This run uses the IHP SG13G2 PDK with a modified .lib file. The gates' delay, capacitance and power values were changed, so the results differ from those of the original IHP SG13G2. The other PDK files (.lef, .gds, wire RC) are unchanged.

`config.mk`:
```
export PLATFORM = ihp-sg13g2
export DESIGN_NAME = gin_mcast_fifo
export DESIGN_NICKNAME = d
export VERILOG_FILES = /design/src/rtl/gin_mcast_fifo.sv
export SDC_FILE = /design/constraint.sdc
export NUM_CORES = 1
export LEC_CHECK = 0
export BUFFER_PORTS_ARGS = -buffer_cell sg13g2_buf_1
export CAP_MARGIN = 5
export CORE_MARGIN = 24
export CORE_UTILIZATION = 39
export CTS_CLUSTER_SIZE = 4
export DETAILED_ROUTE_END_ITERATION = 12
export HOLD_SLACK_MARGIN = 0.05
export LIB_FILES = /design/modified/sg13g2_stdcell_typ_1p20V_25C.lib
export PLACE_DENSITY_LB_ADDON = 0.1
export RECOVER_POWER = 100
export SYNTH_ARGS = -nofsm -noshare
export SYNTH_HDL_FRONTEND = slang
export SYNTH_SLANG_ARGS = --single-unit
```
`constraint.sdc`:
```
create_clock -name clk -period 10.7 [get_ports clk]
set_clock_uncertainty 0.1 [all_clocks]
set_input_delay 1.07 -clock clk [delete_from_list [all_inputs] [get_ports clk]]
set_output_delay 1.07 -clock clk [all_outputs]
set_load 0.05 [all_outputs]
```
`src/rtl/gin_mcast_fifo.sv`:
```
// Multicast delivery FIFO for a PE array.
// Buffers tagged transactions and strobes every matching PE at once.
module gin_mcast_fifo #(
  parameter int DATA_WIDTH    = 64,
  parameter int ROW_TAG_WIDTH = 4,
  parameter int COL_TAG_WIDTH = 4,
  parameter int NUM_OF_ROWS   = 12,
  parameter int NUM_OF_COLS   = 14,
  parameter int FIFO_DEPTH    = 4
) (
  input  logic clk,
  input  logic reset,
  input  logic in_valid,
  output logic in_ready,
  input  logic [ROW_TAG_WIDTH-1:0] in_row_tag,
  input  logic [COL_TAG_WIDTH-1:0] in_col_tag,
  input  logic in_bcast,
  input  logic [DATA_WIDTH-1:0] in_data,
  input  logic [NUM_OF_ROWS-1:0][ROW_TAG_WIDTH-1:0] row_id,
  input  logic [NUM_OF_ROWS-1:0][NUM_OF_COLS-1:0][COL_TAG_WIDTH-1:0] col_id,
  input  logic [NUM_OF_ROWS-1:0][NUM_OF_COLS-1:0] pe_ready,
  output logic [NUM_OF_ROWS-1:0][NUM_OF_COLS-1:0] pe_valid,
  output logic [DATA_WIDTH-1:0] pe_data,
  output logic nomatch_err,
  output logic [15:0] tx_count
);

  localparam int CW = $clog2(FIFO_DEPTH + 1);
  localparam int PW = $clog2(FIFO_DEPTH);

  typedef struct packed {
    logic [ROW_TAG_WIDTH-1:0] row;
    logic [COL_TAG_WIDTH-1:0] col;
    logic bcast;
    logic [DATA_WIDTH-1:0] data;
  } ent_t;

  typedef logic [NUM_OF_ROWS-1:0][NUM_OF_COLS-1:0] pe_vec_t;

  ent_t mem_q [FIFO_DEPTH];
  logic [PW-1:0] wr_q, rd_q;
  logic [CW-1:0] cnt_q, cnt_d;

  pe_vec_t pe_valid_q;
  logic [DATA_WIDTH-1:0] pe_data_q;
  logic nomatch_q;
  logic [15:0] tx_q;

  ent_t head;
  pe_vec_t tgt;
  logic any_tgt, all_rdy, empty;
  logic push, deliver, discard, pop;

  function automatic logic [PW-1:0] nxt(input logic [PW-1:0] p);
    return (p == PW'(FIFO_DEPTH - 1)) ? '0 : p + PW'(1);
  endfunction

  assign empty    = (cnt_q == '0);
  assign in_ready = (cnt_q < CW'(FIFO_DEPTH));
  assign push     = in_valid && in_ready;
  assign head     = mem_q[rd_q];

  // Target mask of the head entry: broadcast or row/column ID match.
  always_comb begin
    tgt = '0;
    for (int r = 0; r < NUM_OF_ROWS; r++) begin
      for (int c = 0; c < NUM_OF_COLS; c++) begin
        tgt[r][c] = head.bcast ||
          (row_id[r] == head.row && col_id[r][c] == head.col);
      end
    end
  end

  // Deliver only when every target is ready; untargeted heads are dropped.
  assign any_tgt = |tgt;
  assign all_rdy = &(~tgt | pe_ready);
  assign deliver = !empty && any_tgt && all_rdy;
  assign discard = !empty && !any_tgt;
  assign pop     = deliver || discard;

  // Occupancy next state.
  always_comb begin
    cnt_d = cnt_q;
    if (push && !pop) cnt_d = cnt_q + CW'(1);
    else if (!push && pop) cnt_d = cnt_q - CW'(1);
  end

  // Buffer storage, pointers and occupancy.
  always_ff @(posedge clk or negedge reset) begin
    if (!reset) begin
      for (int i = 0; i < FIFO_DEPTH; i++) mem_q[i] <= '0;
      wr_q  <= '0;
      rd_q  <= '0;
      cnt_q <= '0;
    end else begin
      if (push) begin
        mem_q[wr_q] <= '{in_row_tag, in_col_tag, in_bcast, in_data};
        wr_q <= nxt(wr_q);
      end
      if (pop) rd_q <= nxt(rd_q);
      cnt_q <= cnt_d;
    end
  end

  // Registered delivery strobes, payload, error pulse and counter.
  always_ff @(posedge clk or negedge reset) begin
    if (!reset) begin
      pe_valid_q <= '0;
      pe_data_q  <= '0;
      nomatch_q  <= 1'b0;
      tx_q       <= '0;
    end else begin
      pe_valid_q <= deliver ? tgt : '0;
      nomatch_q  <= discard;
      if (deliver) begin
        pe_data_q <= head.data;
        tx_q      <= tx_q + 16'd1;
      end
    end
  end

  assign pe_valid    = pe_valid_q;
  assign pe_data     = pe_data_q;
  assign nomatch_err = nomatch_q;
  assign tx_count    = tx_q;

endmodule

```
`ihp-sg13g2_excerpts/config.mk`:
```
# From ihp-sg13g2/config.mk (excerpt)
# A value set with ?= is a default, which the design's own settings replace.
export DONT_USE_CELLS += \
sg13g2_lgcp_1 \
sg13g2_sighold \
sg13g2_slgcp_1 \
sg13g2_dfrbp_2
export IO_PLACER_V ?= Metal2
export IO_PLACER_H ?= Metal3
export CORE_MARGIN ?= 17.5
export PLACE_DENSITY ?= 0.65
export MIN_ROUTING_LAYER    ?= Metal2
export MAX_ROUTING_LAYER    ?= Metal5
```
`ihp-sg13g2_excerpts/tech.lef`:
```
# From ihp-sg13g2/lef/sg13g2_tech.lef (excerpt)
LAYER Metal1
  TYPE ROUTING ;
  DIRECTION HORIZONTAL ;
  PITCH 0.42 ;
  WIDTH 0.16 ;
END Metal1
LAYER Metal2
  TYPE ROUTING ;
  DIRECTION VERTICAL ;
  PITCH 0.48 ;
  WIDTH 0.20 ;
END Metal2
LAYER Metal3
  TYPE ROUTING ;
  DIRECTION HORIZONTAL ;
  PITCH 0.42 ;
  WIDTH 0.20 ;
END Metal3
LAYER Metal4
  TYPE ROUTING ;
  DIRECTION VERTICAL ;
  PITCH 0.48 ;
  WIDTH 0.20 ;
END Metal4
LAYER Metal5
  TYPE ROUTING ;
  DIRECTION HORIZONTAL ;
  PITCH 0.42 ;
  WIDTH 0.20 ;
END Metal5
# From ihp-sg13g2/lef/sg13g2_stdcell.lef (excerpt)
SITE CoreSite
  CLASS CORE ;
  SIZE 0.48 BY 3.78 ;
END CoreSite
```
`ihp-sg13g2_excerpts/setRC.tcl`:
```
# From ihp-sg13g2/setRC.tcl (excerpt)
# Resistance in kohm and capacitance in pF, per um of wire. Final timing uses extracted values instead.
set_layer_rc -layer Metal2 -resistance 2.53519E-03 -capacitance 1.69121E-04
set_layer_rc -layer Metal3 -resistance 1.54329E-03 -capacitance 1.82832E-04
set_layer_rc -layer Metal4 -resistance 6.31424E-04 -capacitance 1.66454E-04
set_layer_rc -layer Metal5 -resistance 6.84051E-04 -capacitance 8.57431E-05
set_wire_rc -signal -resistance 2.07259E-03 -capacitance 1.73072E-04
set_wire_rc -clock -resistance 2.48603E-03 -capacitance 1.44812E-04
```
`ihp-sg13g2_excerpts/modified/cells.lib`:
```
/* modified .lib (not the original values) */
/* An excerpt, not the whole library; the values are the modified ones that the flow read. Cells:
   for some kinds of gate, the type with the most instances after synthesis (run 1). It also covers
   part of the worst setup path after synthesis (run 1). Some of that path's arcs have their delay
   table, with only the index points near the path's slews and loads. Of an arc's conditions, only
   those that set its delay on the path are kept. The other tables are samples, cut to their first
   index points. Everything else is left out. */
/* /design/modified/sg13g2_stdcell_typ_1p20V_25C.lib (modified) */
library (sg13g2_stdcell_typ_1p20V_25C) {
  delay_model : table_lookup;
  capacitive_load_unit (1,pf);
  leakage_power_unit : "1pW";
  time_unit : "1ns";
  voltage_unit : "1V";
  input_threshold_pct_fall : 50;
  input_threshold_pct_rise : 50;
  nom_voltage : 1.2;
  output_threshold_pct_fall : 50;
  output_threshold_pct_rise : 50;
  slew_lower_threshold_pct_fall : 20;
  slew_lower_threshold_pct_rise : 20;
  slew_upper_threshold_pct_fall : 80;
  slew_upper_threshold_pct_rise : 80;
  power_lut_template (POWER_7x7ds1) {
    variable_1 : input_transition_time;
    variable_2 : total_output_net_capacitance;
  }
  lu_table_template (TIMING_DELAY_7x7ds1) {
    variable_1 : input_net_transition;
    variable_2 : total_output_net_capacitance;
  }
  power_lut_template (passive_POWER_7x1ds1) {
    variable_1 : input_transition_time;
  }
  cell (sg13g2_a21o_1) {
    area : 12.7008;
    pin (X) {
      direction : "output";
      function : "((A1*A2)+B1)";
      timing () {
        related_pin : "A2";
        timing_sense : positive_unate;
        timing_type : combinational;
        when : "!B1";
        cell_rise (TIMING_DELAY_7x7ds1) {
          index_1 ("0.0186, 0.0966, 0.174");
          index_2 ("0.001, 0.0234, 0.039");
          values ( \
            "0.102476, 0.187886, 0.241011", \
            "0.142672, 0.228596, 0.281717", \
            "0.172027, 0.259275, 0.312485" \
          );
        }
      }
    }
    pin (A1) {
      direction : "input";
      capacitance : 0.00277193;
      rise_capacitance : 0.00276418;
      fall_capacitance : 0.00277969;
    }
    pin (A2) {
      direction : "input";
      capacitance : 0.00286349;
      rise_capacitance : 0.00290842;
      fall_capacitance : 0.00281855;
    }
    pin (B1) {
      direction : "input";
      capacitance : 0.00268426;
      rise_capacitance : 0.00274988;
      fall_capacitance : 0.00261866;
    }
  }
  cell (sg13g2_a21oi_1) {
    area : 9.072;
    cell_leakage_power : 58.3833;
    pin (Y) {
      direction : "output";
      function : "!((A1*A2)+B1)";
    }
    pin (A1) {
      direction : "input";
      capacitance : 0.0030742;
      rise_capacitance : 0.00304564;
      fall_capacitance : 0.00310276;
    }
    pin (A2) {
      direction : "input";
      capacitance : 0.00311048;
      rise_capacitance : 0.00315774;
      fall_capacitance : 0.00306322;
    }
    pin (B1) {
      direction : "input";
      capacitance : 0.00293586;
      rise_capacitance : 0.00300778;
      fall_capacitance : 0.00286395;
    }
  }
  cell (sg13g2_and2_1) {
    area : 9.072;
    cell_leakage_power : 81.1899;
    pin (X) {
      direction : "output";
      function : "(A*B)";
    }
    pin (A) {
      direction : "input";
      capacitance : 0.00292394;
      rise_capacitance : 0.00292603;
      fall_capacitance : 0.00292185;
    }
    pin (B) {
      direction : "input";
      capacitance : 0.00291654;
      rise_capacitance : 0.00297792;
      fall_capacitance : 0.00285515;
    }
  }
  cell (sg13g2_and4_2) {
    area : 16.3296;
    pin (X) {
      direction : "output";
      function : "(A*B*C*D)";
      timing () {
        related_pin : "D";
        timing_sense : positive_unate;
        timing_type : combinational;
        cell_rise (TIMING_DELAY_7x7ds1) {
          index_1 ("0.174, 0.3294, 0.6408");
          index_2 ("0.001, 0.0468");
          values ( \
            "0.303454, 0.442626", \
            "0.351436, 0.494173", \
            "0.426505, 0.576853" \
          );
        }
      }
    }
    pin (A) {
      direction : "input";
      capacitance : 0.00272972;
      rise_capacitance : 0.00271969;
      fall_capacitance : 0.00273976;
    }
    pin (B) {
      direction : "input";
      capacitance : 0.00286647;
      rise_capacitance : 0.00291148;
      fall_capacitance : 0.00282147;
    }
    pin (C) {
      direction : "input";
      capacitance : 0.00286395;
      rise_capacitance : 0.00291961;
      fall_capacitance : 0.00280829;
    }
    pin (D) {
      direction : "input";
      capacitance : 0.00287166;
      rise_capacitance : 0.00293815;
      fall_capacitance : 0.00280518;
    }
  }
  cell (sg13g2_buf_16) {
    area : 45.36;
    pin (X) {
      direction : "output";
      function : "A";
      timing () {
        related_pin : "A";
        timing_sense : positive_unate;
        timing_type : combinational;
        cell_rise (TIMING_DELAY_7x7ds1) {
          index_1 ("0.0186, 0.0966, 0.174");
          index_2 ("0.001, 0.3744");
          values ( \
            "0.0861932, 0.200111", \
            "0.144159, 0.259915", \
            "0.18176, 0.30062" \
          );
        }
      }
    }
    pin (A) {
      direction : "input";
      capacitance : 0.0199484;
      rise_capacitance : 0.0202829;
      fall_capacitance : 0.0196139;
    }
  }
  cell (sg13g2_buf_4) {
    area : 14.5152;
    cell_leakage_power : 300.245;
    pin (X) {
      direction : "output";
      function : "A";
    }
    pin (A) {
      direction : "input";
      capacitance : 0.00433152;
      rise_capacitance : 0.00451526;
      fall_capacitance : 0.00414778;
    }
  }
  cell (sg13g2_dfrbpq_1) {
    area : 48.9888;
    cell_leakage_power : 372.677;
    pin (Q) {
      direction : "output";
      function : "IQ";
      timing () {
        related_pin : "CLK";
        timing_sense : non_unate;
        timing_type : rising_edge;
        cell_rise (TIMING_DELAY_7x7ds1) {
          index_1 ("0.0186, 0.0966, 0.174");
          index_2 ("0.001, 0.0234, 0.039");
          values ( \
            "0.254789, 0.361136, 0.431741", \
            "0.316029, 0.423314, 0.494108", \
            "0.35787, 0.464957, 0.535734" \
          );
        }
      }
    }
    pin (CLK) {
      direction : "input";
      capacitance : 0.00274198;
      rise_capacitance : 0.00293966;
      fall_capacitance : 0.00251136;
      internal_power () {
        rise_power (passive_POWER_7x1ds1) {
          index_1 ("0.0186, 0.0966");
          values ( \
            "0.0102735, 0.00991427" \
          );
        }
      }
    }
    pin (D) {
      direction : "input";
      capacitance : 0.00140542;
      rise_capacitance : 0.00139543;
      fall_capacitance : 0.00141542;
    }
    pin (RESET_B) {
      direction : "input";
      capacitance : 0.00503579;
      rise_capacitance : 0.00504562;
      fall_capacitance : 0.0050276;
    }
    ff (IQ,IQN) {
      clear : "RESET_B'";
      clocked_on : "CLK";
      next_state : "D";
    }
  }
  cell (sg13g2_inv_1) {
    area : 5.4432;
    cell_leakage_power : 28.3514;
    pin (Y) {
      direction : "output";
      function : "!(A)";
      timing () {
        related_pin : "A";
        timing_sense : negative_unate;
        timing_type : combinational;
        cell_rise (TIMING_DELAY_7x7ds1) {
          index_1 ("0.0186, 0.0966");
          index_2 ("0.001, 0.0234, 0.039");
          values ( \
            "0.0222099, 0.0916887, 0.138388", \
            "0.0430201, 0.137569, 0.186129" \
          );
        }
      }
    }
    pin (A) {
      direction : "input";
      capacitance : 0.00367034;
      rise_capacitance : 0.00373658;
      fall_capacitance : 0.00360411;
    }
  }
  cell (sg13g2_mux2_1) {
    area : 18.144;
    cell_leakage_power : 172.437;
    pin (X) {
      direction : "output";
      function : "(!S*A0)+(S*A1)";
      internal_power () {
        related_pin : "S";
        rise_power (POWER_7x7ds1) {
          index_1 ("0.0186, 0.0966, 0.174");
          index_2 ("0.001, 0.0234, 0.039");
          values ( \
            "0.0129798, 0.013524, 0.0135634", \
            "0.0128492, 0.0133658, 0.0134493", \
            "0.0128045, 0.01322, 0.0133081" \
          );
        }
      }
    }
    pin (A0) {
      direction : "input";
      capacitance : 0.00286397;
      rise_capacitance : 0.0029077;
      fall_capacitance : 0.00282022;
    }
    pin (A1) {
      direction : "input";
      capacitance : 0.00297115;
      rise_capacitance : 0.00301471;
      fall_capacitance : 0.00292759;
    }
    pin (S) {
      direction : "input";
      capacitance : 0.00520182;
      rise_capacitance : 0.00524949;
      fall_capacitance : 0.00515415;
    }
  }
  cell (sg13g2_mux4_1) {
    area : 38.1024;
    pin (X) {
      direction : "output";
      function : "(A0*(!S0*!S1))+(A1*(S0*!S1))+(A2*(!S0*S1))+(A3*(S0*S1))";
      timing () {
        related_pin : "S0";
        timing_sense : negative_unate;
        timing_type : combinational;
        when : "(A2 * !A3 * S1)";
        cell_fall (TIMING_DELAY_7x7ds1) {
          index_1 ("0.0186, 0.0966");
          index_2 ("0.001, 0.0234, 0.039");
          values ( \
            "0.294201, 0.416426, 0.477168", \
            "0.353986, 0.475999, 0.536903" \
          );
        }
      }
    }
    pin (A0) {
      direction : "input";
      capacitance : 0.00286587;
      rise_capacitance : 0.00291066;
      fall_capacitance : 0.00282109;
    }
    pin (A1) {
      direction : "input";
      capacitance : 0.00284253;
      rise_capacitance : 0.00288457;
      fall_capacitance : 0.00280051;
    }
    pin (A2) {
      direction : "input";
      capacitance : 0.00286448;
      rise_capacitance : 0.00290748;
      fall_capacitance : 0.00282148;
    }
    pin (A3) {
      direction : "input";
      capacitance : 0.00292809;
      rise_capacitance : 0.00296989;
      fall_capacitance : 0.00288629;
    }
    pin (S0) {
      direction : "input";
      capacitance : 0.00849624;
      rise_capacitance : 0.0101256;
      fall_capacitance : 0.00686691;
    }
    pin (S1) {
      direction : "input";
      capacitance : 0.00516859;
      rise_capacitance : 0.0052255;
      fall_capacitance : 0.00511168;
    }
  }
  cell (sg13g2_nand2b_1) {
    area : 9.072;
    pin (Y) {
      direction : "output";
      function : "!(!A_N*B)";
      timing () {
        related_pin : "A_N";
        timing_sense : positive_unate;
        timing_type : combinational;
        cell_rise (TIMING_DELAY_7x7ds1) {
          index_1 ("0.0186, 0.0966");
          index_2 ("0.001, 0.0234");
          values ( \
            "0.10418, 0.235126", \
            "0.170882, 0.30297" \
          );
        }
      }
    }
    pin (A_N) {
      direction : "input";
      capacitance : 0.00300452;
      rise_capacitance : 0.00304461;
      fall_capacitance : 0.00296443;
    }
    pin (B) {
      direction : "input";
      capacitance : 0.004054;
      rise_capacitance : 0.00421257;
      fall_capacitance : 0.00389543;
    }
  }
  cell (sg13g2_nand4_1) {
    area : 10.8864;
    cell_leakage_power : 69.5946;
    pin (Y) {
      direction : "output";
      function : "!(A*B*C*D)";
    }
    pin (A) {
      direction : "input";
      capacitance : 0.00384718;
      rise_capacitance : 0.00388931;
      fall_capacitance : 0.00380504;
    }
    pin (B) {
      direction : "input";
      capacitance : 0.00403386;
      rise_capacitance : 0.00416335;
      fall_capacitance : 0.00390434;
    }
    pin (C) {
      direction : "input";
      capacitance : 0.00405895;
      rise_capacitance : 0.00420548;
      fall_capacitance : 0.00391242;
    }
    pin (D) {
      direction : "input";
      capacitance : 0.00401912;
      rise_capacitance : 0.0041825;
      fall_capacitance : 0.00385574;
    }
  }
  cell (sg13g2_nor2_1) {
    area : 7.2576;
    cell_leakage_power : 38.974;
    pin (Y) {
      direction : "output";
      function : "!(A+B)";
    }
    pin (A) {
      direction : "input";
      capacitance : 0.00331434;
      rise_capacitance : 0.00328328;
      fall_capacitance : 0.00334541;
    }
    pin (B) {
      direction : "input";
      capacitance : 0.00318178;
      rise_capacitance : 0.00326212;
      fall_capacitance : 0.00310142;
    }
  }
  cell (sg13g2_nor4_2) {
    area : 21.7728;
    pin (Y) {
      direction : "output";
      function : "!(A+B+C+D)";
      timing () {
        related_pin : "A";
        timing_sense : negative_unate;
        timing_type : combinational;
        cell_rise (TIMING_DELAY_7x7ds1) {
          index_1 ("0.0186, 0.0966, 0.174");
          index_2 ("0.001, 0.0468");
          values ( \
            "0.187935, 0.652533", \
            "0.230955, 0.696483", \
            "0.259101, 0.729495" \
          );
        }
      }
    }
    pin (A) {
      direction : "input";
      capacitance : 0.00627718;
      rise_capacitance : 0.00620466;
      fall_capacitance : 0.00634969;
    }
    pin (B) {
      direction : "input";
      capacitance : 0.0062317;
      rise_capacitance : 0.00621279;
      fall_capacitance : 0.00625061;
    }
    pin (C) {
      direction : "input";
      capacitance : 0.00618255;
      rise_capacitance : 0.00621316;
      fall_capacitance : 0.00615193;
    }
    pin (D) {
      direction : "input";
      capacitance : 0.00603203;
      rise_capacitance : 0.00623336;
      fall_capacitance : 0.00583069;
    }
  }
  cell (sg13g2_o21ai_1) {
    area : 9.072;
    cell_leakage_power : 102.578;
    pin (Y) {
      direction : "output";
      function : "!((A1+A2)*B1)";
      timing () {
        related_pin : "A1";
        timing_sense : negative_unate;
        timing_type : combinational;
        cell_rise (TIMING_DELAY_7x7ds1) {
          index_1 ("0.0186, 0.0966, 0.174");
          index_2 ("0.001, 0.0234, 0.039");
          values ( \
            "0.114299, 0.382402, 0.565983", \
            "0.163046, 0.437815, 0.621879", \
            "0.194742, 0.485238, 0.669976" \
          );
        }
      }
    }
    pin (A1) {
      direction : "input";
      capacitance : 0.00374242;
      rise_capacitance : 0.00384524;
      fall_capacitance : 0.0036396;
    }
    pin (A2) {
      direction : "input";
      capacitance : 0.00370807;
      rise_capacitance : 0.00391557;
      fall_capacitance : 0.00350056;
    }
    pin (B1) {
      direction : "input";
      capacitance : 0.00356269;
      rise_capacitance : 0.00366258;
      fall_capacitance : 0.0034628;
    }
  }
  cell (sg13g2_or2_1) {
    area : 9.072;
    cell_leakage_power : 63.1923;
    pin (X) {
      direction : "output";
      function : "(A+B)";
    }
    pin (A) {
      direction : "input";
      capacitance : 0.0029625;
      rise_capacitance : 0.00295116;
      fall_capacitance : 0.00297383;
    }
    pin (B) {
      direction : "input";
      capacitance : 0.00275654;
      rise_capacitance : 0.00281875;
      fall_capacitance : 0.00269432;
    }
  }
  cell (sg13g2_or4_1) {
    area : 14.5152;
    pin (X) {
      direction : "output";
      function : "(A+B+C+D)";
      timing () {
        related_pin : "A";
        timing_sense : positive_unate;
        timing_type : combinational;
        cell_fall (TIMING_DELAY_7x7ds1) {
          index_1 ("0.0966, 0.174, 0.3294, 0.6408");
          index_2 ("0.001, 0.0234, 0.039");
          values ( \
            "0.274138, 0.386298, 0.440197", \
            "0.298505, 0.411473, 0.464917", \
            "0.334853, 0.450598, 0.504974", \
            "0.384257, 0.506211, 0.562483" \
          );
        }
      }
    }
    pin (A) {
      direction : "input";
      capacitance : 0.00310542;
      rise_capacitance : 0.00312122;
      fall_capacitance : 0.00308962;
    }
    pin (B) {
      direction : "input";
      capacitance : 0.00299658;
      rise_capacitance : 0.0030387;
      fall_capacitance : 0.00295447;
    }
    pin (C) {
      direction : "input";
      capacitance : 0.00295727;
      rise_capacitance : 0.00301844;
      fall_capacitance : 0.0028961;
    }
    pin (D) {
      direction : "input";
      capacitance : 0.00285875;
      rise_capacitance : 0.00298388;
      fall_capacitance : 0.00273361;
    }
  }
  cell (sg13g2_xnor2_1) {
    area : 14.5152;
    cell_leakage_power : 97.3835;
    pin (Y) {
      direction : "output";
      function : "!(A^B)";
      timing () {
        related_pin : "B";
        timing_sense : positive_unate;
        timing_type : combinational;
        when : "A";
        cell_fall (TIMING_DELAY_7x7ds1) {
          index_1 ("0.0186, 0.0966, 0.174, 0.3294");
          index_2 ("0.001, 0.0234, 0.039");
          values ( \
            "0.0963995, 0.218675, 0.303928", \
            "0.139304, 0.264812, 0.35036", \
            "0.167162, 0.294221, 0.37974", \
            "0.207104, 0.337699, 0.422999" \
          );
        }
      }
      internal_power () {
        related_pin : "B";
        rise_power (POWER_7x7ds1) {
          index_1 ("0.0186, 0.0966, 0.174");
          index_2 ("0.001, 0.0234");
          values ( \
            "0.00986378, 0.00982278", \
            "0.00944566, 0.00964115", \
            "0.00945258, 0.00965843" \
          );
        }
      }
    }
    pin (A) {
      direction : "input";
      capacitance : 0.00494718;
      rise_capacitance : 0.00497638;
      fall_capacitance : 0.00491797;
    }
    pin (B) {
      direction : "input";
      capacitance : 0.00447771;
      rise_capacitance : 0.00449646;
      fall_capacitance : 0.00445897;
    }
  }
}
```
The following results are with the modified .lib, not the original.
* Word level (Yosys, flattened, before mapping)
Cells that the tools add are included.
** Operators by class
- $add $sub $neg :: 5
- Order comparisons :: 4
- Equality and inequality tests :: 182
- Muxes and demuxes :: 11
- Bitwise logic cells :: 4
- Reductions and logical operators :: 352
** Operator list (number)
- == test 4 bit :: 180
- bitwise mux 292 bit :: 1
- two-way mux 73 bit :: 3
- logical AND 1 bit :: 175
- logical OR 1 bit :: 169
- two-way mux 168 bit :: 1
- inverter 168 bit :: 1
- OR 168 bit :: 1
- AND reduction 168 bit :: 1
- OR reduction 168 bit :: 1
- binary-select mux 73 bit (select 2 bit) :: 1
- demux 73 bit (select 2 bit) :: 1
- adder 16 x 1 -> 16 bit (second input constant) :: 1
- >= comparator 3 bit (second input constant) :: 2
- two-way mux 3 bit :: 2
- inverter 2 -> 3 bit :: 2
- adder 2 x 1 -> 2 bit (second input constant) :: 2
- == test 2 bit (second input constant) :: 2
- logical NOT 1 bit :: 4
- two-way mux 2 bit :: 2
- adder 3 x 1 -> 3 bit (second input constant) :: 1
- logical NOT 3 bit :: 1
- < comparator 3 x 1 -> 1 bit (second input constant) :: 1
- < comparator 3 bit (second input constant) :: 1
- 2 further kinds :: 2
** Storage, ports and cells
- Flip-flop bits (word level) :: 548
- Word-level logic and storage cells :: 592

* Depth between registers and ports, before layout
Gate-level depths: netlist (run 1).
- Depth after elaboration :: 15
- Depth in mapped cells :: 21

* Worst setup path after synthesis (run 1)
Ideal clock, no wire load.
- Path kind :: register to register
- From :: reg rd_q[0]
- To :: reg tx_q[3], in the netlist tx_count[3]
- Arrival time :: 4.086 ns
- Slack :: 6.279 ns
- Stages on the path, launching flop included :: 19
- Buffers on the path :: 7
- Clock period less this slack :: 4.421 ns
- Path through :: dfrbpq_1 buf_8 buf_16 mux4_1 buf_8 xnor2_1 nand4_1 buf_8 buf_8 nand2b_1 a21o_1 nand4_1 or4_1 nor4_2 and4_2 buf_8 buf_16 nand4_1 xnor2_1
** On the way
- Cells in the longest elaborated chain, start to end :: 11
- Elaborated cells on any way between the ends :: 526
** RTL lines
- start, declared :: RTL line 41 : logic [PW-1:0] wr_q, rd_q;
- start signal, assigned :: RTL line 100 : if (pop) rd_q <= nxt(rd_q);
- inverter 2 -> 3 bit (implied by the code) (*) :: RTL line 61 : assign head = mem_q[rd_q];
- binary-select mux 73 bit (select 2 bit) (*) :: RTL line 61
- two-way mux 73 bit (implied by the code) (*) (2 in series) :: RTL line 61
- == test 4 bit :: RTL line 69 : (row_id[r] == head.row && col_id[r][c] == head.col);
- logical AND 1 bit :: RTL line 69
- logical OR 1 bit :: RTL line 68 : tgt[r][c] = head.bcast ||
- inverter 168 bit :: RTL line 76 : assign all_rdy = &(~tgt | pe_ready);
- OR 168 bit :: RTL line 76
- AND reduction 168 bit :: RTL line 76
- logical AND 1 bit (*) :: RTL line 77 : assign deliver = !empty && any_tgt && all_rdy;
- end signal, assigned :: RTL line 117 : tx_q <= tx_q + 16'd1;
- end, declared :: RTL line 47 : logic [15:0] tx_q;
Every way passes the cells marked *; elsewhere a longest branch is shown, timed or not. The select of a mux whose other input is x is not followed.
A chain may end at the register's enable or synchronous reset.

* Final worst setup path (run 1)
- From :: reg rd_q[1]
- To :: reg pe_valid_q (netlist bit pe_valid[157])
** On the way
- Cells in the longest elaborated chain, start to end :: 12
- Elaborated cells on any way between the ends :: 527
** RTL lines
- inverter 2 -> 3 bit (implied by the code) (*) :: RTL line 61
- binary-select mux 73 bit (select 2 bit) (*) :: RTL line 61
- two-way mux 73 bit (implied by the code) (*) (2 in series) :: RTL line 61
- == test 4 bit :: RTL line 69
- logical AND 1 bit :: RTL line 69
- logical OR 1 bit :: RTL line 68
- inverter 168 bit :: RTL line 76
- OR 168 bit :: RTL line 76
- AND reduction 168 bit :: RTL line 76
- logical AND 1 bit :: RTL line 77
- two-way mux 168 bit (*) :: RTL line 113 : pe_valid_q <= deliver ? tgt : '0;
- end signal, assigned :: RTL line 113
- end, declared :: RTL line 44 : pe_vec_t pe_valid_q;
Marked as above.

* Cells and area after synthesis (run 1), for the excerpt's cell types
** Cells by type
- xnor2_1 :: number 647, total area 9391.3 µm²
- dfrbpq_1 :: number 548, total area 26845.9 µm²
- mux2_1 :: number 358, total area 6495.6 µm²
- nor2_1 :: number 249, total area 1807.1 µm²
- nand4_1 :: number 205, total area 2231.7 µm²
- o21ai_1 :: number 146, total area 1324.5 µm²
- inv_1 :: number 93, total area 506.2 µm²
- mux4_1 :: number 72, total area 2743.4 µm²
- buf_4 :: number 70, total area 1016.1 µm²
- and2_1 :: number 60, total area 544.3 µm²
- nand2b_1 :: number 57, total area 517.1 µm²
- a21oi_1 :: number 54, total area 489.9 µm²
- a21o_1 :: number 22, total area 279.4 µm²
- nor4_2 :: number 19, total area 413.7 µm²
- or2_1 :: number 11, total area 99.8 µm²
- buf_16 :: number 9, total area 408.2 µm²
- or4_1 :: number 7, total area 101.6 µm²
- and4_2 :: number 1, total area 16.3 µm²
- types not in the excerpt (16) :: number 364, total area 4807.4 µm²
- all cells :: number 2992, total area 60039.5 µm²

* Worst setup path after synthesis (run 1), arc by arc
Ideal clock, no wire load.
** Start of the path
- Path kind :: register to register
- Clock arrival at the launching flip-flop :: 0.0000 ns
** Arc by arc
- dfrbpq_1 :: pins CLK -> Q, edge in and out rise -> rise, input slew 0.0000 ns, load 0.0102 pF, arc delay 0.2837 ns, arrival at the output 0.2837 ns
- buf_8 :: pins A -> X, edge in and out rise -> rise, input slew 0.0855 ns, load 0.0507 pF, arc delay 0.1663 ns, arrival at the output 0.4500 ns
- buf_16 :: pins A -> X, edge in and out rise -> rise, input slew 0.0631 ns, load 0.0663 pF, arc delay 0.1394 ns, arrival at the output 0.5894 ns
- mux4_1 :: pins S0 -> X, edge in and out rise -> fall, input slew 0.0496 ns, load 0.0188 pF, arc delay 0.4148 ns, arrival at the output 1.0042 ns
- buf_8 :: pins A -> X, edge in and out fall -> fall, input slew 0.1309 ns, load 0.0446 pF, arc delay 0.1956 ns, arrival at the output 1.1998 ns
- xnor2_1 :: pins B -> Y, edge in and out fall -> fall, input slew 0.0554 ns, load 0.0039 pF, arc delay 0.1327 ns, arrival at the output 1.3325 ns
- nand4_1 :: pins C -> Y, edge in and out fall -> rise, input slew 0.0606 ns, load 0.0102 pF, arc delay 0.1589 ns, arrival at the output 1.4914 ns
- buf_8 :: pins A -> X, edge in and out rise -> rise, input slew 0.1444 ns, load 0.0364 pF, arc delay 0.1897 ns, arrival at the output 1.6811 ns
- buf_8 :: pins A -> X, edge in and out rise -> rise, input slew 0.0570 ns, load 0.0352 pF, arc delay 0.1354 ns, arrival at the output 1.8166 ns
- nand2b_1 :: pins A_N -> Y, edge in and out rise -> rise, input slew 0.0500 ns, load 0.0102 pF, arc delay 0.1852 ns, arrival at the output 2.0018 ns
- a21o_1 :: pins A2 -> X, edge in and out rise -> rise, input slew 0.1298 ns, load 0.0042 pF, arc delay 0.1676 ns, arrival at the output 2.1693 ns
- nand4_1 :: pins D -> Y, edge in and out rise -> fall, input slew 0.0426 ns, load 0.0031 pF, arc delay 0.2152 ns, arrival at the output 2.3845 ns
- or4_1 :: pins A -> X, edge in and out fall -> fall, input slew 0.1860 ns, load 0.0064 pF, arc delay 0.3283 ns, arrival at the output 2.7129 ns
- nor4_2 :: pins A -> Y, edge in and out fall -> rise, input slew 0.0694 ns, load 0.0071 pF, arc delay 0.2781 ns, arrival at the output 2.9910 ns
- and4_2 :: pins D -> X, edge in and out rise -> rise, input slew 0.2119 ns, load 0.0102 pF, arc delay 0.3433 ns, arrival at the output 3.3342 ns
- buf_8 :: pins A -> X, edge in and out rise -> rise, input slew 0.0799 ns, load 0.0590 pF, arc delay 0.1672 ns, arrival at the output 3.5014 ns
- buf_16 :: pins A -> X, edge in and out rise -> rise, input slew 0.0688 ns, load 0.0839 pF, arc delay 0.1490 ns, arrival at the output 3.6504 ns
- nand4_1 :: pins D -> Y, edge in and out rise -> fall, input slew 0.0564 ns, load 0.0045 pF, arc delay 0.2464 ns, arrival at the output 3.8968 ns
- xnor2_1 :: pins B -> Y, edge in and out fall -> fall, input slew 0.2523 ns, load 0.0014 pF, arc delay 0.1897 ns, arrival at the output 4.0865 ns
** End of the path
- Arrival time :: 4.0865 ns
- Data required time :: 10.3650 ns
- Slack :: 6.2785 ns

The following results are with the modified .lib, not the original.
==> results of run 1 <==
## report_power, final
part,switching (mW),total (mW),internal [mW]
registers,0.207,3.50,3.30
clock network,0.991,4.92,3.92
logic,3.05,5.93,2.88
## area by class of cell
type                       count  area (µm²)  share of cell area
multi-input combinational   2127       29120              0.3778
clock buffer                 195        8845              0.1148
timing repair buffer        1609       11730              0.1522
sequential                   548       26850              0.3483
inverter                      93       506.2            0.006569
antenna                        5       27.22           0.0003531
## synthesized netlist by cell type, types with 2 or more instances
master / number
mux4_1: 72
nand2b_2: 2
and3_1: 6
dfrbpq_1: 548
nor2_1: 249
nor2_2: 12
nand2_1: 11
a21o_1: 22
buf_4: 70
xor2_1: 95
and2_1: 60
a21oi_1: 54
nor4_2: 19
nor2b_1: 5
buf_1: 68
o21ai_1: 146
or4_1: 7
buf_16: 9
nor4_1: 39
buf_8: 64
mux2_1: 358
buf_2: 13
or2_1: 11
inv_1: 93
nand4_1: 205
a22oi_1: 21
nor3_1: 11
nand3_1: 10
and4_1: 5
nand2b_1: 57
xnor2_1: 647
## critical path, stage by stage, from the launching register on
cell and delay [ps]:
dfrbpq_1 510, buf_1 500, mux4_1 690, buf_1 540, buf_1 380, buf_1 390
buf_1 410, buf_1 420, xnor2_1 200, nand4_1 190, nor2_1 260, nor4_1 290
nand4_1 380, nor4_1 430, nand4_1 1140, nand4_1 980, buf_1 480, buf_1 280
buf_1 320, nor2_1 120
## metrics by stage
| step | setup WS (ps) | area [µm²] |
|---|---|---|
| floorplan | 6279 | 60040 |
| global placement | 2027 | 68270 |
| detailed placement | 1880 | 68270 |
| CTS | 1855 | 77110 |
| global route | 706.5 | 77060 |
| finish | 1440 | 77070 |
## final timing paths
| path | start | to | cells after the start |
|---|---|---|---|
| max in group asynchronous | reset | pe_valid[88]$_DFF_PN0_ | 8 |
| min in group asynchronous | reset | mem_q[261]$_DFFE_PN0P_ | 1 |
| worst min-delay path | tx_count[15]$_DFFE_PN0P_ | tx_count[15]$_DFFE_PN0P_ | 1 |
| worst max-delay path | rd_q[1]$_DFFE_PN0P_ | pe_valid[157]$_DFF_PN0_ | 19 |
| worst max register to register | rd_q[1]$_DFFE_PN0P_ | pe_valid[157]$_DFF_PN0_ | 19 |
| worst min register to register | tx_count[15]$_DFFE_PN0P_ | tx_count[15]$_DFFE_PN0P_ | 1 |
## sequential cells by signal, indices dropped and copies added, names as in the netlist
signal / flops
nomatch_err: 1
tx_count: 16
cnt_q: 3
rd_q: 2
pe_data: 64
wr_q: 2
mem_q: 292
pe_valid: 168
## cells by family (layout without fill, tap and decap cells)
| family | Yosys count | in the layout | share of synthesized area |
|---|---|---|---|
| xor gates and xnor gates | 742 | 742 | 0.1794 |
| AOI/OAI and AO/OA | 244 | 244 | 0.03891 |
| muxes | 430 | 430 | 0.1539 |
| DFF | 548 | 548 | 0.4471 |
| and+or+nand+nor | 711 | 711 | 0.1132 |
| buffers and inverters | 317 | 1897 | 0.06748 |
| other | 0 | 5 | 0 |
## routing by layer
layer,GRT usage,vias up,wire length [µm]
Metal1,-,14000,-
Metal2,0.3648,14770,115700
Metal3,0.2910,1274,124000
Metal4,0.004382,153,10490
Metal5,0.003852,-,2874
## layout by cell type (no fill, tap or decap), types with 10 or more instances in the layout
cell,n
nor3_1,11
nand2_1,11
nor2_1,250
dfrbpq_1,548
buf_1,1601
a21o_1,22
inv_1,93
nor4_1,41
nor4_2,17
or2_1,11
nand4_1,205
nor2_2,11
o21ai_1,146
mux2_1,358
nand2b_1,57
and2_1,60
xor2_1,95
buf_16,195
a21oi_1,54
mux4_1,72
a22oi_1,21
nand3_1,10
xnor2_1,647
==> run_results.csv, run 1 <==
group,metric,value,unit
run_status,status,"finished, violations left",
run_status,violations,"max-fanout violations",
global_routing,grt-ovfl-total,0,
routing,postRouteAntennaNets,0,
sta,setup_violations,0,
synth,synth_cell_type_count,34,
routing,dr.pass1.iters,5,
synth,synth_top_cell_by_area,"dfrbpq_1",
floorplan,core_area,152700,µm²
routing,drtIter0Drc,2675,
setup_path,path_class,"flip-flop to flip-flop",
synth,netlist_area,60040,µm²
floorplan,die_h,440.4,µm
pwr,p_leak,4249,nW
setup_path,worst_setup_path_end_kind,"flip-flop",
clock_tree,path_clk_slew,30,ps
global_routing,grt_max_degree,17,
floorplan,start_util,0.3932,
floorplan,std_cell_rows,103,
sta,fin_crit,9260,ps
synth,netlist_instances,2992,
setup_path,cp.arrival,9620,ps
synth,ys_ff_latch,548,
setup_path,reg2reg_slack,1440,ps
synth,yosysWarnings,1,
worst_hold_path,hp-class,"flip-flop to flip-flop",
routing,vias,30190,
pwr,ir_drop,0.003254,V
clock_tree,ctsRootBufferMaster,"buf_16",
sta,fin_crit_sh,0.8654,
sta,rsz0062_at_grt,"no",
floorplan,pin_count,1214,
global_routing,grt_pass1_vias,31260,
pwr,power_density,186.2,nW/µm²
sta,max_freq,108.0,MHz
routing,viasPerCell,6.597,
clock_tree,cts_setup_buffers,0,
placement,dp_hpwl,222300,µm
pwr,total_power,14.35,mW
synth,synthFlopType,"dfrbpq_1",
finish,syn_to_final_growth,28.36,%
routing,avgRoutedWirePerCell,55.31,µm
synth,synth_top_area_share,0.4471,
clock_tree,cts_tree,"built",
clock_tree,cts-hold-fix-buffers,0,
clock_tree,clock-sinks,548,
sta,finalSetupTns,0,ps
routing,drc,0,
job,maxCapViolations,0,
global_routing,antenna_found_initial,28,
global_routing,grt_pass1_wl,331300,µm
setup_path,worst_setup_path_start_kind,"flip-flop",
placement,port_buffers,1213,
placement,dp.cells,4377,
clock_tree,post_cts_resized,0,
sta,whs,369.2,ps
sta,final-max-slew-violation-count,0,
clock_tree,cts_buffers,186,
finish,finalNonFillerCells,4577,
finish,nets,5529,
clock_tree,worstSkewPairLatency,720,ps
synth,syn_area_per_cell,20.07,µm²
finish,drive_above_1_share,0.05118,
clock_tree,htreeDepth,5,
setup_path,cp.required,11060,ps
sta,slew_headroom,0.3125,
routing,routed_wl,253100,µm
sta,worstMarginPinSlew,1724,ps
synth,synthTopCellsByArea,"dfrbpq_1 45%, xnor2_1 16%, mux2_1 11%",
finish,fin_util,0.5047,
floorplan,tap_cells,0,
setup_path,path_max_fanout,8,
floorplan,die_area,193900,µm²
floorplan,die_w,440.4,µm
synth,synth_nets,3956,
sta,drv_fanout,1,
global_routing,track_usage,0.1646,
finish,nFillCells,8631,
clock_tree,clockBufferDepth,4,
synth,ys_seq_area_frac,0.4471,
sta,hold_viol,0,
placement,gp_congestion,0.6809,
Note: power is estimated with default switching activity, not from simulation.
==> inputs of run 2 (changes only) <==
MAX_ROUTING_LAYER = Metal4   (was unset)
The following results are with the modified .lib, not the original.
==> run 2 against run 1 <==
The run still ends with max-fanout violations unresolved; final cell count rose by 0.33%; fmax fell by 0.28%; sequential share of layout area barely moved; critical path depth did not move; sequential power barely moved; worst hold slack got worse by 6.8 ps; clock power barely moved; global-route usage rose by 6.3 points; total power barely moved; combinational power barely moved; largest cell class unchanged; largest power group unchanged.
==> run_results.csv, run 2 (same netlist as run 1, synthesis figures left out) <==
group,metric,value,unit
run_status,status,"finished, violations left",
run_status,violations,"max-fanout violations",
routing,routed_wl,253500,µm
routing,drtIter0Drc,2574,
routing,dr.max_layer_used,"Metal4",
global_routing,grt-ovfl-total,0,
finish,largest_reg_flops,292,
sta,final-max-slew-violation-count,0,
floorplan,std_cell_rows,103,
setup_path,cp.required,11060,ps
global_routing,grt_pass1_wl,333500,µm
routing,drc,0,
routing,postRouteAntennaNets,0,
floorplan,pin_count,1214,
clock_tree,clock-sinks,548,
sta,slew_headroom,0.3437,
setup_path,crit_top_cell,"buf_1",
pwr,p_comb_frac,0.414,
pwr,p_leak,4245,nW
routing,avgRoutedWirePerCell,55.21,µm
pwr,ir_drop,0.003373,V
finish,final_common_cell,"buf_1",
floorplan,start_util,0.3932,
pwr,seq_power_share,0.244,
sta,setup_slack,1414,ps
sta,fin_crit,9286,ps
floorplan,die_w,440.4,µm
finish,syn_to_final_growth,28.49,%
routing,wl_metal3,127000,µm
floorplan,core_area,152700,µm²
routing,vias,30060,
setup_path,path_class,"flip-flop to flip-flop",
global_routing,grt_pass1_vias,31590,
clock_tree,cts_setup_buffers,0,
sta,hold_viol,0,
sta,setup_violations,0,
pwr,switchingPower,4.255,mW
sta,worstMarginPinSlew,1646,ps
finish,fin_util,0.5053,
global_routing,grt_max_degree,17,
floorplan,die_h,440.4,µm
sta,finalSetupTns,0,ps
placement,gp_congestion,0.8642,
setup_path,cp_top_family,"simple AND/OR/NAND/NOR gates",
finish,nets,5529,
sta,max_freq,107.7,MHz
routing,metal4_length,9560,µm
floorplan,die_area,193900,µm²
setup_path,cp_num_buf_inv,9,
routing,dr.pass1.iters,5,
job,maxCapViolations,0,
placement,port_buffers,1213,
placement,dp_hpwl,222300,µm
sta,drv_fanout,1,
setup_path,worst_setup_path_end_kind,"flip-flop",
clock_tree,path_clk_slew,30,ps
clock_tree,htreeDepth,5,
clock_tree,post_cts_resized,0,
clock_tree,cts-hold-fix-buffers,0,
setup_path,worst_path_largest_cell_delay,1150,ps
routing,viasPerCell,6.546,
setup_path,path_cells,"buf_1 -> mux4_1 -> buf_1 -> buf_1 -> buf_1 -> buf_1 -> buf_1 -> xnor2_1 -> nand4_1 -> nor2_1 -> nor4_1 -> nand4_1 -> nor4_1 -> nand4_1 -> nand4_1 -> buf_1 -> buf_1 -> buf_1 -> nor2_1",
setup_path,path_max_fanout,8,
worst_hold_path,hp-class,"flip-flop to flip-flop",
pwr,p_int,10.10,mW
routing,metal2_length,117000,µm
clock_tree,worstSkewPairLatency,720,ps
setup_path,worst_setup_path_start_kind,"flip-flop",
global_routing,antenna_found_initial,20,
clock_tree,cts_buffers,186,
sta,rsz0062_at_grt,"no",
clock_tree,clockBufferDepth,4,
finish,top_register,"mem_q",
setup_path,cp.arrival,9640,ps
clock_tree,cts_tree,"built",
finish,mostFrequentLayoutCells,"1601 x buf_1, 647 x xnor2_1, 548 x dfrbpq_1",
sta,whs,362.4,ps
global_routing,track_usage,0.2272,
pwr,switching_share,0.2963,
pwr,power_frac_clock,0.343,
setup_path,critPathSlowestCell,"nand4_1",
finish,drive_above_1_share,0.05118,
pwr,power_density,186.2,nW/µm²
placement,dp_slack,1880,ps
clock_tree,ctsRootBufferMaster,"buf_16",
sta,fin_crit_sh,0.8678,
floorplan,tap_cells,0,
-- run 2: per-layer routing --
layer,track usage,vias up
Metal5,-,-
Metal3,0.2949,1065
Metal4,0.001603,0
Metal2,0.3684,14990
Metal1,-,14000
-- run 2: final cells by class --
| class | count | area (µm²) |
|---|---|---|
| Multi-Input combinational cell | 2127 | 29120 |
| Antenna cell | 20 | 108.9 |
| Inverter | 93 | 506.2 |
| Fill cell | 8621 | 75540 |
| Timing Repair Buffer | 1609 | 11730 |
| Clock buffer | 195 | 8845 |
| Sequential cell | 548 | 26850 |
-- run 2: final timing paths --
path                                       endpoint  slack (ps)  depth (start not counted)                startpoint
hold / removal             tx_count[15]$_DFFE_PN0P_         360                          1  tx_count[15]$_DFFE_PN0P_
min in group asynchronous    mem_q[261]$_DFFE_PN0P_         890                          1                     reset
setup / recovery            pe_valid[157]$_DFF_PN0_        1410                         19       rd_q[1]$_DFFE_PN0P_
max in group asynchronous    pe_valid[88]$_DFF_PN0_        6740                          8                     reset
setup reg to reg            pe_valid[157]$_DFF_PN0_        1410                         19       rd_q[1]$_DFFE_PN0P_
hold reg to reg            tx_count[15]$_DFFE_PN0P_         360                          1  tx_count[15]$_DFFE_PN0P_
-- run 2: through the flow --
step                power [mW]  instances  area [µm²]
finish                   14.36       4592       77150
detailed placement       9.347       4377       68270
CTS                      14.27       4572       77110
global route             14.87       4592       77150
floorplan                8.262       2992       60040
global placement         9.348       4377       68270
-- run 2: power groups by stage --
stage | registers (mW) | logic, mW | clock network (mW)
CTS | 3.50 | 5.84 | 4.92
detailed placement | 3.52 | 5.82 | 0
floorplan | 3.45 | 4.82 | 0
finish | 3.50 | 5.94 | 4.92
global placement | 3.53 | 5.82 | 0
global route | 3.55 | 6.31 | 5.02
==> inputs of run 3 (changes only) <==
MAX_ROUTING_LAYER = unset   (was Metal4)
PLACE_DENSITY_LB_ADDON = unset   (was 0.1)
The following results are with the modified .lib, not the original.
==> run 3 against run 2 <==
The flow still finishes with violations (max-fanout violations); flip-flop and latch count did not move; wire length down 0.12%; global-route usage down 6.4 points; worst hold slack got worse by 8.7 ps; non-clock buffer count increased by 22; combinational power is 2% higher; clock power hardly changed; cell area hardly changed; fmax rose by 0.80%.
==> run_results.csv, run 3 (same netlist as run 1, synthesis figures left out) <==
group,metric,value,unit
run_status,status,"finished, violations left",
run_status,violations,"max-fanout violations",
routing,viasPerCell,6.922,
placement,gp_congestion,0.7297,
clock_tree,cts_tree,"built",
clock_tree,cts-hold-fix-buffers,0,
finish,nFillCells,8484,
finish,syn_to_final_growth,28.60,%
floorplan,start_util,0.3932,
finish,top_register,"mem_q",
routing,vias,31820,
setup_path,worst_setup_path_start_kind,"flip-flop",
sta,rsz0062_at_grt,"no",
clock_tree,ctsRootBufferMaster,"buf_16",
finish,final_common_cell,"buf_1",
sta,whs,353.6,ps
placement,dp_hpwl,221000,µm
job,maxCapViolations,0,
floorplan,die_area,193900,µm²
global_routing,track_usage,0.1630,
finish,register_area,26850,µm²
finish,fin_util,0.5057,
clock_tree,clockBufferDepth,4,
floorplan,die_h,440.4,µm
setup_path,path_max_fanout,8,
global_routing,gr-max-usage-layer,"Metal2",
pwr,power_density,187.4,nW/µm²
placement,dp_slack,1989,ps
sta,worstMarginPinSlew,1755,ps
setup_path,path_class,"flip-flop to flip-flop",
setup_path,cp.required,11060,ps
routing,routed_wl,253200,µm
placement,port_buffers,1213,
pwr,ir_drop,0.004368,V
sta,finalSetupTns,0,ps
finish,largest_reg_flops,292,
routing,drc,0,
clock_tree,htreeDepth,5,
clock_tree,cts_setup_buffers,0,
floorplan,pin_count,1214,
floorplan,core_area,152700,µm²
pwr,total_power,14.47,mW
clock_tree,clock-sinks,548,
clock_tree,cts_buffers,186,
sta,final-max-slew-violation-count,0,
global_routing,grt_pass1_vias,31400,
finish,mostFrequentLayoutCells,"1624 x buf_1, 647 x xnor2_1, 548 x dfrbpq_1",
sta,setup_violations,0,
global_routing,grt_use_metal3,0.2607,
sta,hold_viol,0,
sta,slew_headroom,0.2999,
global_routing,grt_use_metal2,0.3682,
routing,postRouteAntennaNets,0,
routing,drtIter0Drc,3355,
global_routing,grt_pass1_wl,329700,µm
floorplan,die_w,440.4,µm
finish,multiInputGateArea,29120,µm²
floorplan,std_cell_rows,103,
finish,drive_above_1_share,0.05094,
setup_path,worst_setup_path_end_kind,"flip-flop",
global_routing,grt_use_metal4,0.03131,
clock_tree,worstSkewPairLatency,720,ps
setup_path,cp.arrival,9570,ps
sta,drv_fanout,1,
global_routing,grt_max_degree,17,
routing,avgRoutedWirePerCell,55.08,µm
finish,nets,5551,
sta,fin_crit,9212,ps
sta,setup_slack,1488,ps
clock_tree,path_clk_slew,30,ps
routing,dr.pass1.iters,5,
global_routing,grt-ovfl-total,0,
pwr,p_leak,4260,nW
sta,max_freq,108.6,MHz
clock_tree,post_cts_resized,0,
worst_hold_path,hp-class,"flip-flop to flip-flop",
floorplan,tap_cells,0,
global_routing,antenna_found_initial,4,
sta,fin_crit_sh,0.8609,
-- run 3: final timing paths --
path / startpoint / to / slack (ps) / cells after the start
worst max-delay path: rd_q[1]$_DFFE_PN0P_ / tx_count[11]$_DFFE_PN0P_ / 1490 / 20
worst min-delay path: tx_count[15]$_DFFE_PN0P_ / tx_count[15]$_DFFE_PN0P_ / 350 / 1
worst max register to register: rd_q[1]$_DFFE_PN0P_ / tx_count[11]$_DFFE_PN0P_ / 1490 / 20
worst min register to register: tx_count[15]$_DFFE_PN0P_ / tx_count[15]$_DFFE_PN0P_ / 350 / 1
max in group asynchronous: reset / mem_q[204]$_DFFE_PN0P_ / 6630 / 9
min in group asynchronous: reset / pe_valid[90]$_DFF_PN0_ / 770 / 1
-- run 3: layout make-up --
class / count / share of cell area
Multi-Input combinational cell: 2127 / 0.3771
Sequential cell: 548 / 0.3477
Timing Repair Buffer: 1631 / 0.1538
Clock buffer: 195 / 0.1146
Inverter: 93 / 0.006556
Antenna cell: 3 / 0.0002115
-- run 3: where the power goes --
group / internal [mW] / switching (mW)
Clock: 3.92 / 0.986
Sequential: 3.30 / 0.211
Combinational: 2.91 / 3.14
-- run 3: critical path, stage by stage, from the launching register on --
cell and delay (ps):
dfrbpq_1 480, buf_1 480, mux4_1 620, buf_1 570
buf_1 450, buf_1 430, buf_1 440, buf_1 440
xnor2_1 230, nand4_1 770, o21ai_1 1000, nand2b_1 560
nand4_1 260, nor4_1 210, and3_1 220, nand4_1 280
buf_1 370, buf_1 360, buf_1 330, nor3_1 180
xor2_1 170
-- run 3: stage by stage --
step	area (µm²)	std cells
2_1_floorplan	60040	2992
3_3_place_gp	68400	4399
3_5_place_dp	68400	4399
4_1_cts	77250	4594
5_1_grt	77210	4596
6_report	77210	4597
-- run 3: metal layers --
| metal | vias to the layer above | share of wire | routed length (µm) |
|---|---|---|---|
| Metal5 | - | 0.013 | 3385 |
| Metal3 | 2061 | 0.44 | 112600 |
| Metal4 | 290 | 0.10 | 25630 |
| Metal1 | 14040 | - | - |
| Metal2 | 15430 | 0.44 | 111600 |
